Note: the PDK is modified. The flow below ran on IHP SG13G2 with a modified .lib file, in which the cells' delays, pin capacitances and power were randomly rescaled. The results are therefore not those of the original IHP SG13G2. The other PDK files (.lef, .gds, wire RC) are unchanged.

`src/rtl/req_arbiter_4ch.sv`:
```
`default_nettype none
// ============================================================================
// req_arbiter_4ch : 4-client fixed/round-robin arbiter with tenure limit
// Revision 1.0
// ============================================================================
module req_arbiter_4ch #(
  parameter int unsigned MAX_HOLD = 8,
  parameter int unsigned CNT_W    = 4
) (
  input  logic       clk,
  input  logic       rst_n,
  input  logic       en_i,
  input  logic       mode_rr_i,
  input  logic [3:0] req_i,
  output logic [3:0] grant_o,
  output logic [1:0] grant_id_o,
  output logic       grant_valid_o,
  output logic       preempt_o
);

  localparam logic [0:0] c_IDLE  = 1'b0;
  localparam logic [0:0] c_GRANT = 1'b1;

  localparam logic             c_LIMIT_ON  = (MAX_HOLD != 0);
  localparam logic [CNT_W-1:0] c_HOLD_LAST = CNT_W'((MAX_HOLD == 0) ? 0 : MAX_HOLD - 1);
  localparam logic [CNT_W-1:0] c_CNT_MAX   = '1;

  logic [0:0]       state_q, state_d;
  logic [3:0]       grant_q, grant_d;
  logic [1:0]       grant_id_q, grant_id_d;
  logic             grant_valid_q, grant_valid_d;
  logic             preempt_q, preempt_d;
  logic [CNT_W-1:0] cnt_q, cnt_d;
  logic [1:0]       last_id_q, last_id_d;

  logic [1:0] fixed_id;
  logic [1:0] rr_id;
  logic [1:0] rr_idx;
  logic       rr_found;
  logic [1:0] winner;
  logic       owner_req;
  logic       other_req;
  logic       timeout;

  // Fixed priority: the highest set index wins, so later iterations override.
  always_comb begin
    fixed_id = 2'd0;
    for (int i = 0; i < 4; i++) begin
      if (req_i[i]) begin
        fixed_id = 2'(i);
      end
    end
  end

  // Round-robin: scan upward from the slot after the previous owner.
  always_comb begin
    rr_id    = 2'd0;
    rr_idx   = 2'd0;
    rr_found = 1'b0;
    for (int k = 1; k <= 4; k++) begin
      rr_idx = last_id_q + 2'(k);
      if (!rr_found && req_i[rr_idx]) begin
        rr_id    = rr_idx;
        rr_found = 1'b1;
      end
    end
  end

  assign winner    = mode_rr_i ? rr_id : fixed_id;
  assign owner_req = req_i[grant_id_q];
  assign other_req = |(req_i & ~grant_q);
  assign timeout   = c_LIMIT_ON && (cnt_q == c_HOLD_LAST) && other_req;

  always_comb begin
    state_d       = state_q;
    grant_d       = grant_q;
    grant_id_d    = grant_id_q;
    grant_valid_d = grant_valid_q;
    preempt_d     = 1'b0;
    cnt_d         = cnt_q;
    last_id_d     = last_id_q;

    case (state_q)
      c_IDLE: begin
        if (en_i && (|req_i)) begin
          state_d       = c_GRANT;
          grant_d       = 4'b0001 << winner;
          grant_id_d    = winner;
          grant_valid_d = 1'b1;
          cnt_d         = '0;
          last_id_d     = winner;
        end
      end

      c_GRANT: begin
        // Release and disable take precedence over a coincident timeout.
        if (!en_i || !owner_req || timeout) begin
          state_d       = c_IDLE;
          grant_d       = 4'b0000;
          grant_id_d    = 2'd0;
          grant_valid_d = 1'b0;
          cnt_d         = '0;
          preempt_d     = en_i && owner_req && timeout;
        end else if (cnt_q != c_CNT_MAX) begin
          cnt_d = cnt_q + CNT_W'(1);
        end
      end

      default: begin
        state_d       = c_IDLE;
        grant_d       = 4'b0000;
        grant_id_d    = 2'd0;
        grant_valid_d = 1'b0;
        cnt_d         = '0;
      end
    endcase
  end

  always_ff @(posedge clk or negedge rst_n) begin
    if (!rst_n) begin
      state_q       <= c_IDLE;
      grant_q       <= 4'b0000;
      grant_id_q    <= 2'd0;
      grant_valid_q <= 1'b0;
      preempt_q     <= 1'b0;
      cnt_q         <= '0;
      last_id_q     <= 2'b11;
    end else begin
      state_q       <= state_d;
      grant_q       <= grant_d;
      grant_id_q    <= grant_id_d;
      grant_valid_q <= grant_valid_d;
      preempt_q     <= preempt_d;
      cnt_q         <= cnt_d;
      last_id_q     <= last_id_d;
    end
  end

  assign grant_o       = grant_q;
  assign grant_id_o    = grant_id_q;
  assign grant_valid_o = grant_valid_q;
  assign preempt_o     = preempt_q;

endmodule
`default_nettype wire

```
`config.mk`:
```
export PLATFORM = ihp-sg13g2
export DESIGN_NAME = req_arbiter_4ch
export DESIGN_NICKNAME = d
export VERILOG_FILES = /design/src/rtl/req_arbiter_4ch.sv
export SDC_FILE = /design/constraint.sdc
export NUM_CORES = 1
export LEC_CHECK = 0
export BUFFER_PORTS_ARGS = -buffer_cell sg13g2_buf_2
export CORE_AREA = 18 18 81 84
export DETAILED_ROUTE_END_ITERATION = 16
export DIE_AREA = 0 0 99 102
export LIB_FILES = /design/modified/sg13g2_stdcell_typ_1p20V_25C.lib
export RECOVER_POWER = 100
export SLEW_MARGIN = 0
export SYNTH_ARGS = -nofsm -noshare
export SYNTH_HDL_FRONTEND = slang
export SYNTH_SLANG_ARGS = --single-unit
export TNS_END_PERCENT = 1
```
`constraint.sdc`:
```
create_clock -name clk -period 1.4 [get_ports clk]
set_clock_uncertainty 0.2 [all_clocks]
set_input_delay 0.21 -clock clk [delete_from_list [all_inputs] [get_ports clk]]
set_output_delay 0.21 -clock clk [all_outputs]
set_load 0.05 [all_outputs]
```
`ihp-sg13g2_excerpts/config.mk`:
```
# Some lines of ihp-sg13g2/config.mk
# A value set with ?= is a default, which the design's own settings replace.
export DONT_USE_CELLS += \
sg13g2_lgcp_1 \
sg13g2_sighold \
sg13g2_slgcp_1 \
sg13g2_dfrbp_2
export IO_PLACER_V ?= Metal2
export IO_PLACER_H ?= Metal3
export MIN_ROUTING_LAYER    ?= Metal2
export MAX_ROUTING_LAYER    ?= Metal5
```
`ihp-sg13g2_excerpts/tech.lef`:
```
# Some lines of ihp-sg13g2/lef/sg13g2_tech.lef
LAYER Metal1
  TYPE ROUTING ;
  DIRECTION HORIZONTAL ;
  PITCH 0.42 ;
  WIDTH 0.16 ;
END Metal1
LAYER Metal2
  TYPE ROUTING ;
  DIRECTION VERTICAL ;
  PITCH 0.48 ;
  WIDTH 0.20 ;
END Metal2
LAYER Metal3
  TYPE ROUTING ;
  DIRECTION HORIZONTAL ;
  PITCH 0.42 ;
  WIDTH 0.20 ;
END Metal3
LAYER Metal4
  TYPE ROUTING ;
  DIRECTION VERTICAL ;
  PITCH 0.48 ;
  WIDTH 0.20 ;
END Metal4
LAYER Metal5
  TYPE ROUTING ;
  DIRECTION HORIZONTAL ;
  PITCH 0.42 ;
  WIDTH 0.20 ;
END Metal5
# Some lines of ihp-sg13g2/lef/sg13g2_stdcell.lef
SITE CoreSite
  CLASS CORE ;
  SIZE 0.48 BY 3.78 ;
END CoreSite
```
`ihp-sg13g2_excerpts/setRC.tcl`:
```
# Some lines of ihp-sg13g2/setRC.tcl
# kohm/um and pF/um, for estimates until the routed wires are extracted.
set_layer_rc -layer Metal2 -resistance 2.53519E-03 -capacitance 1.69121E-04
set_layer_rc -layer Metal3 -resistance 1.54329E-03 -capacitance 1.82832E-04
set_layer_rc -layer Metal4 -resistance 6.31424E-04 -capacitance 1.66454E-04
set_layer_rc -layer Metal5 -resistance 6.84051E-04 -capacitance 8.57431E-05
set_wire_rc -signal -resistance 2.07259E-03 -capacitance 1.73072E-04
set_wire_rc -clock -resistance 2.48603E-03 -capacitance 1.44812E-04
```
`ihp-sg13g2_excerpts/modified/cells.lib`:
```
/* Modified .lib (not the original IHP SG13G2 values) */
/* An excerpt, not the whole library; the values are the modified ones that the flow read. Cells:
   for some kinds of gate, the type with the most total area after synthesis. It also covers part of
   the worst setup path after layout. Delay tables are given for some arcs of that path, cut to the
   rows and columns near its slews and loads. Where several tables fit an arc's edges, the slowest
   sets its delay; tables that set no delay on this path are left out. Further tables are examples,
   with their first few index points only. Everything else is left out. */
/* /design/modified/sg13g2_stdcell_typ_1p20V_25C.lib (modified) */
library (sg13g2_stdcell_typ_1p20V_25C) {
  delay_model : table_lookup;
  capacitive_load_unit (1,pf);
  leakage_power_unit : "1pW";
  time_unit : "1ns";
  voltage_unit : "1V";
  input_threshold_pct_fall : 50;
  input_threshold_pct_rise : 50;
  nom_voltage : 1.2;
  output_threshold_pct_fall : 50;
  output_threshold_pct_rise : 50;
  slew_lower_threshold_pct_fall : 20;
  slew_lower_threshold_pct_rise : 20;
  slew_upper_threshold_pct_fall : 80;
  slew_upper_threshold_pct_rise : 80;
  power_lut_template (POWER_7x7ds1) {
    variable_1 : input_transition_time;
    variable_2 : total_output_net_capacitance;
  }
  lu_table_template (TIMING_DELAY_7x7ds1) {
    variable_1 : input_net_transition;
    variable_2 : total_output_net_capacitance;
  }
  power_lut_template (passive_POWER_7x1ds1) {
    variable_1 : input_transition_time;
  }
  cell (sg13g2_a21oi_1) {
    area : 9.072;
    cell_leakage_power : 162.557;
    pin (Y) {
      direction : "output";
      function : "!((A1*A2)+B1)";
      max_capacitance : 0.3;
      timing () {
        related_pin : "B1";
        timing_sense : negative_unate;
        timing_type : combinational;
        when : "(A1 * !A2)";
        cell_rise (TIMING_DELAY_7x7ds1) {
          index_1 ("0.0186, 0.0966, 0.174");
          index_2 ("0.001, 0.0234");
          values ( \
            "0.0469069, 0.188555", \
            "0.0757627, 0.225906", \
            "0.0933466, 0.261526" \
          );
        }
      }
    }
    pin (A1) {
      direction : "input";
      capacitance : 0.00298378;
      rise_capacitance : 0.00295606;
      fall_capacitance : 0.0030115;
    }
    pin (A2) {
      direction : "input";
      capacitance : 0.003019;
      rise_capacitance : 0.00306486;
      fall_capacitance : 0.00297313;
    }
    pin (B1) {
      direction : "input";
      capacitance : 0.00284951;
      rise_capacitance : 0.00291931;
      fall_capacitance : 0.00277971;
    }
  }
  cell (sg13g2_and3_1) {
    area : 12.7008;
    cell_leakage_power : 256.659;
    pin (X) {
      direction : "output";
      function : "(A*B*C)";
      max_capacitance : 0.3;
      timing () {
        related_pin : "A";
        timing_sense : positive_unate;
        timing_type : combinational;
        cell_rise (TIMING_DELAY_7x7ds1) {
          index_1 ("0.0186, 0.0966, 0.174");
          index_2 ("0.001, 0.0234");
          values ( \
            "0.0979914, 0.180404", \
            "0.132653, 0.215622", \
            "0.157885, 0.242527" \
          );
        }
      }
    }
    pin (A) {
      direction : "input";
      capacitance : 0.00256108;
      rise_capacitance : 0.00255389;
      fall_capacitance : 0.00256826;
    }
    pin (B) {
      direction : "input";
      capacitance : 0.00253955;
      rise_capacitance : 0.0025821;
      fall_capacitance : 0.00249701;
    }
    pin (C) {
      direction : "input";
      capacitance : 0.0025477;
      rise_capacitance : 0.00260238;
      fall_capacitance : 0.00249303;
    }
  }
  cell (sg13g2_buf_1) {
    area : 7.2576;
    pin (X) {
      direction : "output";
      function : "A";
      max_capacitance : 0.3;
      timing () {
        related_pin : "A";
        timing_sense : positive_unate;
        timing_type : combinational;
        cell_fall (TIMING_DELAY_7x7ds1) {
          index_1 ("0.0966, 0.174, 0.3294");
          index_2 ("0.0234, 0.039");
          values ( \
            "0.179091, 0.223127", \
            "0.205965, 0.250138", \
            "0.245182, 0.289236" \
          );
        }
      }
    }
    pin (A) {
      direction : "input";
      capacitance : 0.00215022;
      rise_capacitance : 0.00217809;
      fall_capacitance : 0.00212235;
    }
  }
  cell (sg13g2_buf_8) {
    area : 23.5872;
    cell_leakage_power : 1420.01;
    pin (X) {
      direction : "output";
      function : "A";
      max_capacitance : 2.4;
    }
    pin (A) {
      direction : "input";
      capacitance : 0.00813749;
      rise_capacitance : 0.00827341;
      fall_capacitance : 0.00800158;
    }
  }
  cell (sg13g2_dfrbpq_1) {
    area : 48.9888;
    cell_leakage_power : 561.568;
    pin (Q) {
      direction : "output";
      function : "IQ";
      max_capacitance : 0.3;
    }
    pin (CLK) {
      direction : "input";
      capacitance : 0.00382216;
      rise_capacitance : 0.0040977;
      fall_capacitance : 0.00350069;
      internal_power () {
        rise_power (passive_POWER_7x1ds1) {
          index_1 ("0.0186, 0.0966");
          values ( \
            "0.00938978, 0.00906142" \
          );
        }
      }
    }
    pin (D) {
      direction : "input";
      capacitance : 0.00195908;
      rise_capacitance : 0.00194515;
      fall_capacitance : 0.00197301;
    }
    pin (RESET_B) {
      direction : "input";
      capacitance : 0.00701959;
      rise_capacitance : 0.00703329;
      fall_capacitance : 0.00700816;
    }
    ff (IQ,IQN) {
      clear : "RESET_B'";
      clocked_on : "CLK";
      next_state : "D";
    }
  }
  cell (sg13g2_dfrbpq_2) {
    area : 50.8032;
    pin (Q) {
      direction : "output";
      function : "IQ";
      max_capacitance : 0.6;
      timing () {
        related_pin : "CLK";
        timing_sense : non_unate;
        timing_type : rising_edge;
        cell_fall (TIMING_DELAY_7x7ds1) {
          index_1 ("0.0186, 0.0966");
          index_2 ("0.001, 0.0468, 0.078");
          values ( \
            "0.125097, 0.171877, 0.198171", \
            "0.15328, 0.200006, 0.226328" \
          );
        }
      }
    }
    pin (CLK) {
      direction : "input";
      capacitance : 0.0038351;
      rise_capacitance : 0.00411112;
      fall_capacitance : 0.00351308;
    }
    pin (D) {
      direction : "input";
      capacitance : 0.00196413;
      rise_capacitance : 0.0019504;
      fall_capacitance : 0.00197787;
    }
    pin (RESET_B) {
      direction : "input";
      capacitance : 0.00708039;
      rise_capacitance : 0.00709469;
      fall_capacitance : 0.00706848;
    }
    ff (IQ,IQN) {
      clear : "RESET_B'";
      clocked_on : "CLK";
      next_state : "D";
    }
  }
  cell (sg13g2_inv_1) {
    area : 5.4432;
    cell_leakage_power : 70.5636;
    pin (Y) {
      direction : "output";
      function : "!(A)";
      max_capacitance : 0.3;
      timing () {
        related_pin : "A";
        timing_sense : negative_unate;
        timing_type : combinational;
        cell_rise (TIMING_DELAY_7x7ds1) {
          index_1 ("0.0966, 0.174, 0.3294");
          index_2 ("0.001, 0.0234");
          values ( \
            "0.0390367, 0.124831", \
            "0.0484701, 0.157809", \
            "0.060221, 0.208825" \
          );
        }
      }
    }
    pin (A) {
      direction : "input";
      capacitance : 0.00369901;
      rise_capacitance : 0.00376577;
      fall_capacitance : 0.00363227;
    }
  }
  cell (sg13g2_mux4_1) {
    area : 38.1024;
    cell_leakage_power : 599.818;
    pin (X) {
      direction : "output";
      function : "(A0*(!S0*!S1))+(A1*(S0*!S1))+(A2*(!S0*S1))+(A3*(S0*S1))";
      max_capacitance : 0.3;
      timing () {
        related_pin : "S0";
        timing_sense : negative_unate;
        timing_type : combinational;
        when : "(A2 * !A3 * S1)";
        cell_rise (TIMING_DELAY_7x7ds1) {
          index_1 ("0.0186, 0.0966");
          index_2 ("0.001, 0.0234, 0.039");
          values ( \
            "0.205661, 0.29999, 0.352768", \
            "0.249304, 0.344014, 0.396493" \
          );
        }
      }
    }
    pin (A0) {
      direction : "input";
      capacitance : 0.00306064;
      rise_capacitance : 0.00310847;
      fall_capacitance : 0.00301281;
    }
    pin (A1) {
      direction : "input";
      capacitance : 0.00303571;
      rise_capacitance : 0.00308061;
      fall_capacitance : 0.00299083;
    }
    pin (A2) {
      direction : "input";
      capacitance : 0.00305916;
      rise_capacitance : 0.00310508;
      fall_capacitance : 0.00301323;
    }
    pin (A3) {
      direction : "input";
      capacitance : 0.00312709;
      rise_capacitance : 0.00317173;
      fall_capacitance : 0.00308244;
    }
    pin (S0) {
      direction : "input";
      capacitance : 0.00907366;
      rise_capacitance : 0.0108137;
      fall_capacitance : 0.00733359;
    }
    pin (S1) {
      direction : "input";
      capacitance : 0.00551985;
      rise_capacitance : 0.00558063;
      fall_capacitance : 0.00545908;
    }
  }
  cell (sg13g2_nand2b_1) {
    area : 9.072;
    cell_leakage_power : 158.2;
    pin (Y) {
      direction : "output";
      function : "!(!A_N*B)";
      max_capacitance : 0.3;
      internal_power () {
        related_pin : "B";
        rise_power (POWER_7x7ds1) {
          index_1 ("0.0186, 0.0966");
          index_2 ("0.001, 0.0234");
          values ( \
            "0.00197597, 0.00212406", \
            "0.00183605, 0.00199648" \
          );
        }
      }
    }
    pin (A_N) {
      direction : "input";
      capacitance : 0.00248882;
      rise_capacitance : 0.00252203;
      fall_capacitance : 0.00245561;
    }
    pin (B) {
      direction : "input";
      capacitance : 0.00335816;
      rise_capacitance : 0.00348952;
      fall_capacitance : 0.00322681;
    }
  }
  cell (sg13g2_nand3_1) {
    area : 9.072;
    pin (Y) {
      direction : "output";
      function : "!(A*B*C)";
      max_capacitance : 0.3;
      timing () {
        related_pin : "B";
        timing_sense : negative_unate;
        timing_type : combinational;
        cell_fall (TIMING_DELAY_7x7ds1) {
          index_1 ("0.0186, 0.0966");
          index_2 ("0.001, 0.0234, 0.039");
          values ( \
            "0.0693092, 0.245236, 0.366137", \
            "0.103091, 0.289985, 0.411496" \
          );
        }
      }
    }
    pin (A) {
      direction : "input";
      capacitance : 0.00319654;
      rise_capacitance : 0.00323647;
      fall_capacitance : 0.00315662;
    }
    pin (B) {
      direction : "input";
      capacitance : 0.00334053;
      rise_capacitance : 0.00345755;
      fall_capacitance : 0.00322352;
    }
    pin (C) {
      direction : "input";
      capacitance : 0.00330688;
      rise_capacitance : 0.00344128;
      fall_capacitance : 0.00317248;
    }
  }
  cell (sg13g2_nor2_1) {
    area : 7.2576;
    cell_leakage_power : 107.801;
    pin (Y) {
      direction : "output";
      function : "!(A+B)";
      max_capacitance : 0.3;
      timing () {
        related_pin : "A";
        timing_sense : negative_unate;
        timing_type : combinational;
        cell_rise (TIMING_DELAY_7x7ds1) {
          index_1 ("0.0186, 0.0966");
          index_2 ("0.001, 0.0234, 0.039");
          values ( \
            "0.0381726, 0.157354, 0.239053", \
            "0.0597056, 0.185676, 0.26765" \
          );
        }
      }
    }
    pin (A) {
      direction : "input";
      capacitance : 0.00310149;
      rise_capacitance : 0.00307242;
      fall_capacitance : 0.00313056;
    }
    pin (B) {
      direction : "input";
      capacitance : 0.00297744;
      rise_capacitance : 0.00305263;
      fall_capacitance : 0.00290225;
    }
  }
  cell (sg13g2_o21ai_1) {
    area : 9.072;
    cell_leakage_power : 139.304;
    pin (Y) {
      direction : "output";
      function : "!((A1+A2)*B1)";
      max_capacitance : 0.3;
      timing () {
        related_pin : "A1";
        timing_sense : negative_unate;
        timing_type : combinational;
        cell_rise (TIMING_DELAY_7x7ds1) {
          index_1 ("0.0186, 0.0966");
          index_2 ("0.001, 0.0234");
          values ( \
            "0.0741941, 0.248226", \
            "0.105837, 0.284196" \
          );
        }
      }
      internal_power () {
        related_pin : "B1";
        rise_power (POWER_7x7ds1) {
          index_1 ("0.0186, 0.0966");
          index_2 ("0.001, 0.0234, 0.039");
          values ( \
            "0.00124282, 0.0016197, 0.00161411", \
            "0.00113027, 0.00144649, 0.00147509" \
          );
        }
      }
    }
    pin (A1) {
      direction : "input";
      capacitance : 0.00448416;
      rise_capacitance : 0.00460736;
      fall_capacitance : 0.00436096;
    }
    pin (A2) {
      direction : "input";
      capacitance : 0.004443;
      rise_capacitance : 0.00469163;
      fall_capacitance : 0.00419437;
    }
    pin (B1) {
      direction : "input";
      capacitance : 0.00426881;
      rise_capacitance : 0.00438849;
      fall_capacitance : 0.00414912;
    }
  }
  cell (sg13g2_or2_1) {
    area : 9.072;
    cell_leakage_power : 143.619;
    pin (X) {
      direction : "output";
      function : "(A+B)";
      max_capacitance : 0.3;
      timing () {
        related_pin : "A";
        timing_sense : positive_unate;
        timing_type : combinational;
        cell_rise (TIMING_DELAY_7x7ds1) {
          index_1 ("0.0186, 0.0966");
          index_2 ("0.001, 0.0234");
          values ( \
            "0.054112, 0.117447", \
            "0.0897892, 0.153627" \
          );
        }
      }
    }
    pin (A) {
      direction : "input";
      capacitance : 0.00246875;
      rise_capacitance : 0.0024593;
      fall_capacitance : 0.00247819;
    }
    pin (B) {
      direction : "input";
      capacitance : 0.00229712;
      rise_capacitance : 0.00234896;
      fall_capacitance : 0.00224527;
    }
  }
}
```
The following results are with the modified .lib, not the original.
* Use of the excerpt's cells after synthesis *
cells by type
  cell type                      count  area (µm²)
  dfrbpq_1                       15     734.8
  o21ai_1                        13     117.9
  nand2b_1                       11     99.8
  a21oi_1                        8      72.6
  buf_8                          2      47.2
  nor2_1                         6      43.5
  mux4_1                         1      38.1
  inv_1                          6      32.7
  nand3_1                        3      27.2
  or2_1                          3      27.2
  and3_1                         1      12.7
  types not in the excerpt (12)  27     290.3
  total                          96     1,544.0

* Slew, load and delay along the final worst setup path *
Loads are pin plus wire capacitance. Wire resistance can move a delay away from a plain table lookup.

launch
  path kind = reg2reg
  clock arrival at the launching flip-flop = 0.2404 ns

arc by arc
  cell type  arc     transitions  input wire delay (ns)  input slew (ns)  fanout  output load (pF)  cell delay (ns)  arrival at the output (ns)
  dfrbpq_2   CLK->Q  rise->fall   0.0000                 0.0764           3       0.0205            0.1657           0.4061
  mux4_1     S0->X   fall->rise   0.0004                 0.0330           1       0.0045            0.2284           0.6348
  nand3_1    B->Y    rise->fall   0.0000                 0.0468           2       0.0110            0.1619           0.7968
  buf_1      A->X    fall->fall   0.0001                 0.1485           6       0.0245            0.2000           0.9969
  inv_1      A->Y    fall->rise   0.0003                 0.1046           2       0.0083            0.0689           1.0661
  a21oi_1    A2->Y   rise->fall   0.0000                 0.0545           1       0.0048            0.0782           1.1443
  a21oi_1    B1->Y   fall->rise   0.0001                 0.0606           1       0.0033            0.0776           1.2219

end of the path
  data arrival time = 1.2219 ns
  data required time = 1.3413 ns
  setup slack = 0.1194 ns

The following results are with the modified .lib, not the original.
==> flow_summary.yaml <==
outcome:
  outcome: "completed"
worst_setup_path:
  crit_type: "reg2reg"
  regToRegStartpoint: "grant_id_o[0]$_DFFE_PN0P_"
  rrSetupSlack_ps: 120
  start_kind: "register"
  crit_path_frequent_cell: "a21oi_1"
  required_ps: 1340
  reg2reg_to: "cnt_q[1]$_DFFE_PN0P_"
  critPathMaxStageDelay_ps: 230
  crit_arrival_ps: 1220
  crit_slowest_cell: "mux4_1"
  path_buf_inv: 2
  worst-path-max-fanout: 6
  crit_chain: "mux4_1 -> nand3_1 -> buf_1 -> inv_1 -> a21oi_1 -> a21oi_1"
  critPathLaunch: "grant_id_o[0]$_DFFE_PN0P_"
  crit_path_end_kind: "register"
  crit_family: "buffers and inverters"
  r2r_cells: 6
timing:
  hold_viol_final: 0
  rsz0062_at_grt: "no"
  hold_ws_ps: 68.5
  setup_viol: 0
  slew_headroom: 0.855
  finalCritPeriodShare: 0.915
  slew_viol_final: 0
  period_needed_ps: 1280
  worst_slew_pin_slew_ps: 365
  fmax_mhz: 781
  drv_fanout: 0
power:
  p_leak_nw: 252
  p_per_area_mw_per_mm2: 588
  ir_drop_uv: 3470
global_routing:
  antenna_found_initial: 0
  grt-ovfl-total: 0
  grt_max_degree: 9
  grt_pass1_vias: 829
  grt_pass1_wl_mm: 5.04
  grtUsageTotal: 0.0459
clock_network:
  cts_tree: "done"
  clk_pin_slew_ps: 80
  h-tree-depth: 2
  clock_path_buffers: 2
  clkLatencyLatePin_ps: 240
  root_buffer: "buf_2"
  cts_made_buffers: 5
  cts.sinks: 15
  cts_hold_buffers: 0
  post_cts_resized: 0
  cts_setup_buffers: 0
drt:
  dr_total_vias: 840
  routedWlPerCell_um: 22.7
  drc: 0
  wl_mm: 3.04
  ant_nets: 0
  drt_iter0_markers: 45
  drtPass1Iterations: 4
  viasPerCell: 6.27
finish:
  nets: 141
  fillers: 260
  syn_to_final_growth_pct: 19.4
  drive_above_1_share: 0.134
  post-route-util: 0.460
  n_antenna_cell: 0
logic_synthesis:
  post-synth-top-count-cell: "dfrbpq_1"
  syn_area_mm2: 0.00154
  synth_top_area_share: 0.476
  syn_inst: 96
  ys_types: 23
  yosysTopAreaCell: "dfrbpq_1"
  syn_nets: 104
  ys_top_cells_by_count: "dfrbpq_1 (15), o21ai_1 (13), nand2b_1 (11), a21oi_1 (8), nand2_1 (7)"
  syn_area_per_cell_um2: 16.1
  synth-warning-count: 1
  synth_area_leaders: "dfrbpq_1 (48%), o21ai_1 (7.6%), nand2b_1 (6.5%)"
  ys.flop_type: "dfrbpq_1"
  ys_seq_area_frac: 0.476
  ys_ff_latch: 15
floorplan:
  die_area_mm2: 0.0101
  dieHeight_um: 102
  die_w_um: 99
  rows: 17
  initial_core_util: 0.385
  io_pins: 16
  n_tap_cell: 0
  core-area_mm2: 0.00401
hold_path:
  min_path_cells: 1
  hold_end: "grant_valid_o$_DFFE_PN0P_"
  hp-start: "grant_valid_o$_DFFE_PN0P_"
  min_path_type: "reg2reg"
placement:
  finalWeightedCongestion: 0.468
  io_buffer_count: 15
  hpwlAfterDp_mm: 2.42
job:
  maxCapViolCount: 0
## worst max path at each step
stage / end / cells past startpoint
2_1_floorplan: grant_valid_o$_DFFE_PN0P_ / 6
3_3_place_gp: grant_id_o[0]$_DFFE_PN0P_ / 8
3_5_place_dp: grant_o[2]$_DFFE_PN0P_ / 7
4_1_cts: grant_o[2]$_DFFE_PN0P_ / 5
5_1_grt: cnt_q[1]$_DFFE_PN0P_ / 6
6_report: cnt_q[1]$_DFFE_PN0P_ / 6
## worst register-to-register path, stage delays in order (launching register included)
cell and delay, ps:
dfrbpq_2 170, mux4_1 230, nand3_1 160, buf_1 200
inv_1 70, a21oi_1 80, a21oi_1 80
## state kept, by name, summed over array words and instances, names as in the netlist
signal,flops
grant_o,4
grant_id_o,2
preempt_o,1
last_id_q,2
state_q,1
cnt_q,4
grant_valid_o,1
## layout make-up
cell class,count,area [µm²],area share
clock buffer,7,59.9,0.0325
clock inverter,1,5.44,0.00295
inverter,6,32.7,0.0177
multi-input combinational,73,729,0.396
sequential,15,738,0.401
timing repair buffer,32,278,0.151
## cell families (layout without fill, tap and decap cells)
group / after synthesis / count (layout) / synth area share
AO/OA/AOI/OAI: 27 / 27 / 0.175
flip-flops: 15 / 15 / 0.476
buffers and inverters: 8 / 46 / 0.0517
multiplexers: 3 / 3 / 0.0482
AND/OR/NAND/NOR: 43 / 43 / 0.249
## cells in the final DEF (no fill, tap or decap), drive strengths merged
cell / instances
nand4: 3
and3: 1
a22oi: 1
dfrbpq: 15
nor2: 6
buf: 39
a21o: 2
nand2: 7
mux2: 2
mux4: 1
nand3: 3
inv: 7
nand2b: 12
nor2b: 3
nor4: 2
nor3: 2
and2: 1
o21ai: 13
a221oi: 2
or2: 3
a21oi: 9
## power breakdown
part	switching (mW)	total, mW	internal (mW)
Clock	0.119	0.176	0.0566
Sequential	0.0541	0.627	0.573
Combinational	0.184	0.281	0.0964
Total	0.357	1.08	0.726
## through the flow
stage	cells	TNS, ps	setup slack (ps)	cell area, µm²	total power [mW]
after floorplan	96	-277	-104	1590	0.831
after global placement	126	-243	-45.6	1800	0.921
after detailed placement	126	-553	-88.7	1800	0.926
after CTS	134	0	106	1870	1.10
after global routing	134	0	7.91	1840	1.14
final	134	0	119	1840	1.08
## routing by layer
layer   track usage  up-vias  wire (µm)
Metal4      0.00282        0        102
Metal1            -      424          -
Metal5            0        -          0
Metal2        0.119      390       1750
Metal3       0.0669       26       1190
Note: power is estimated with default switching activity, not from simulation.
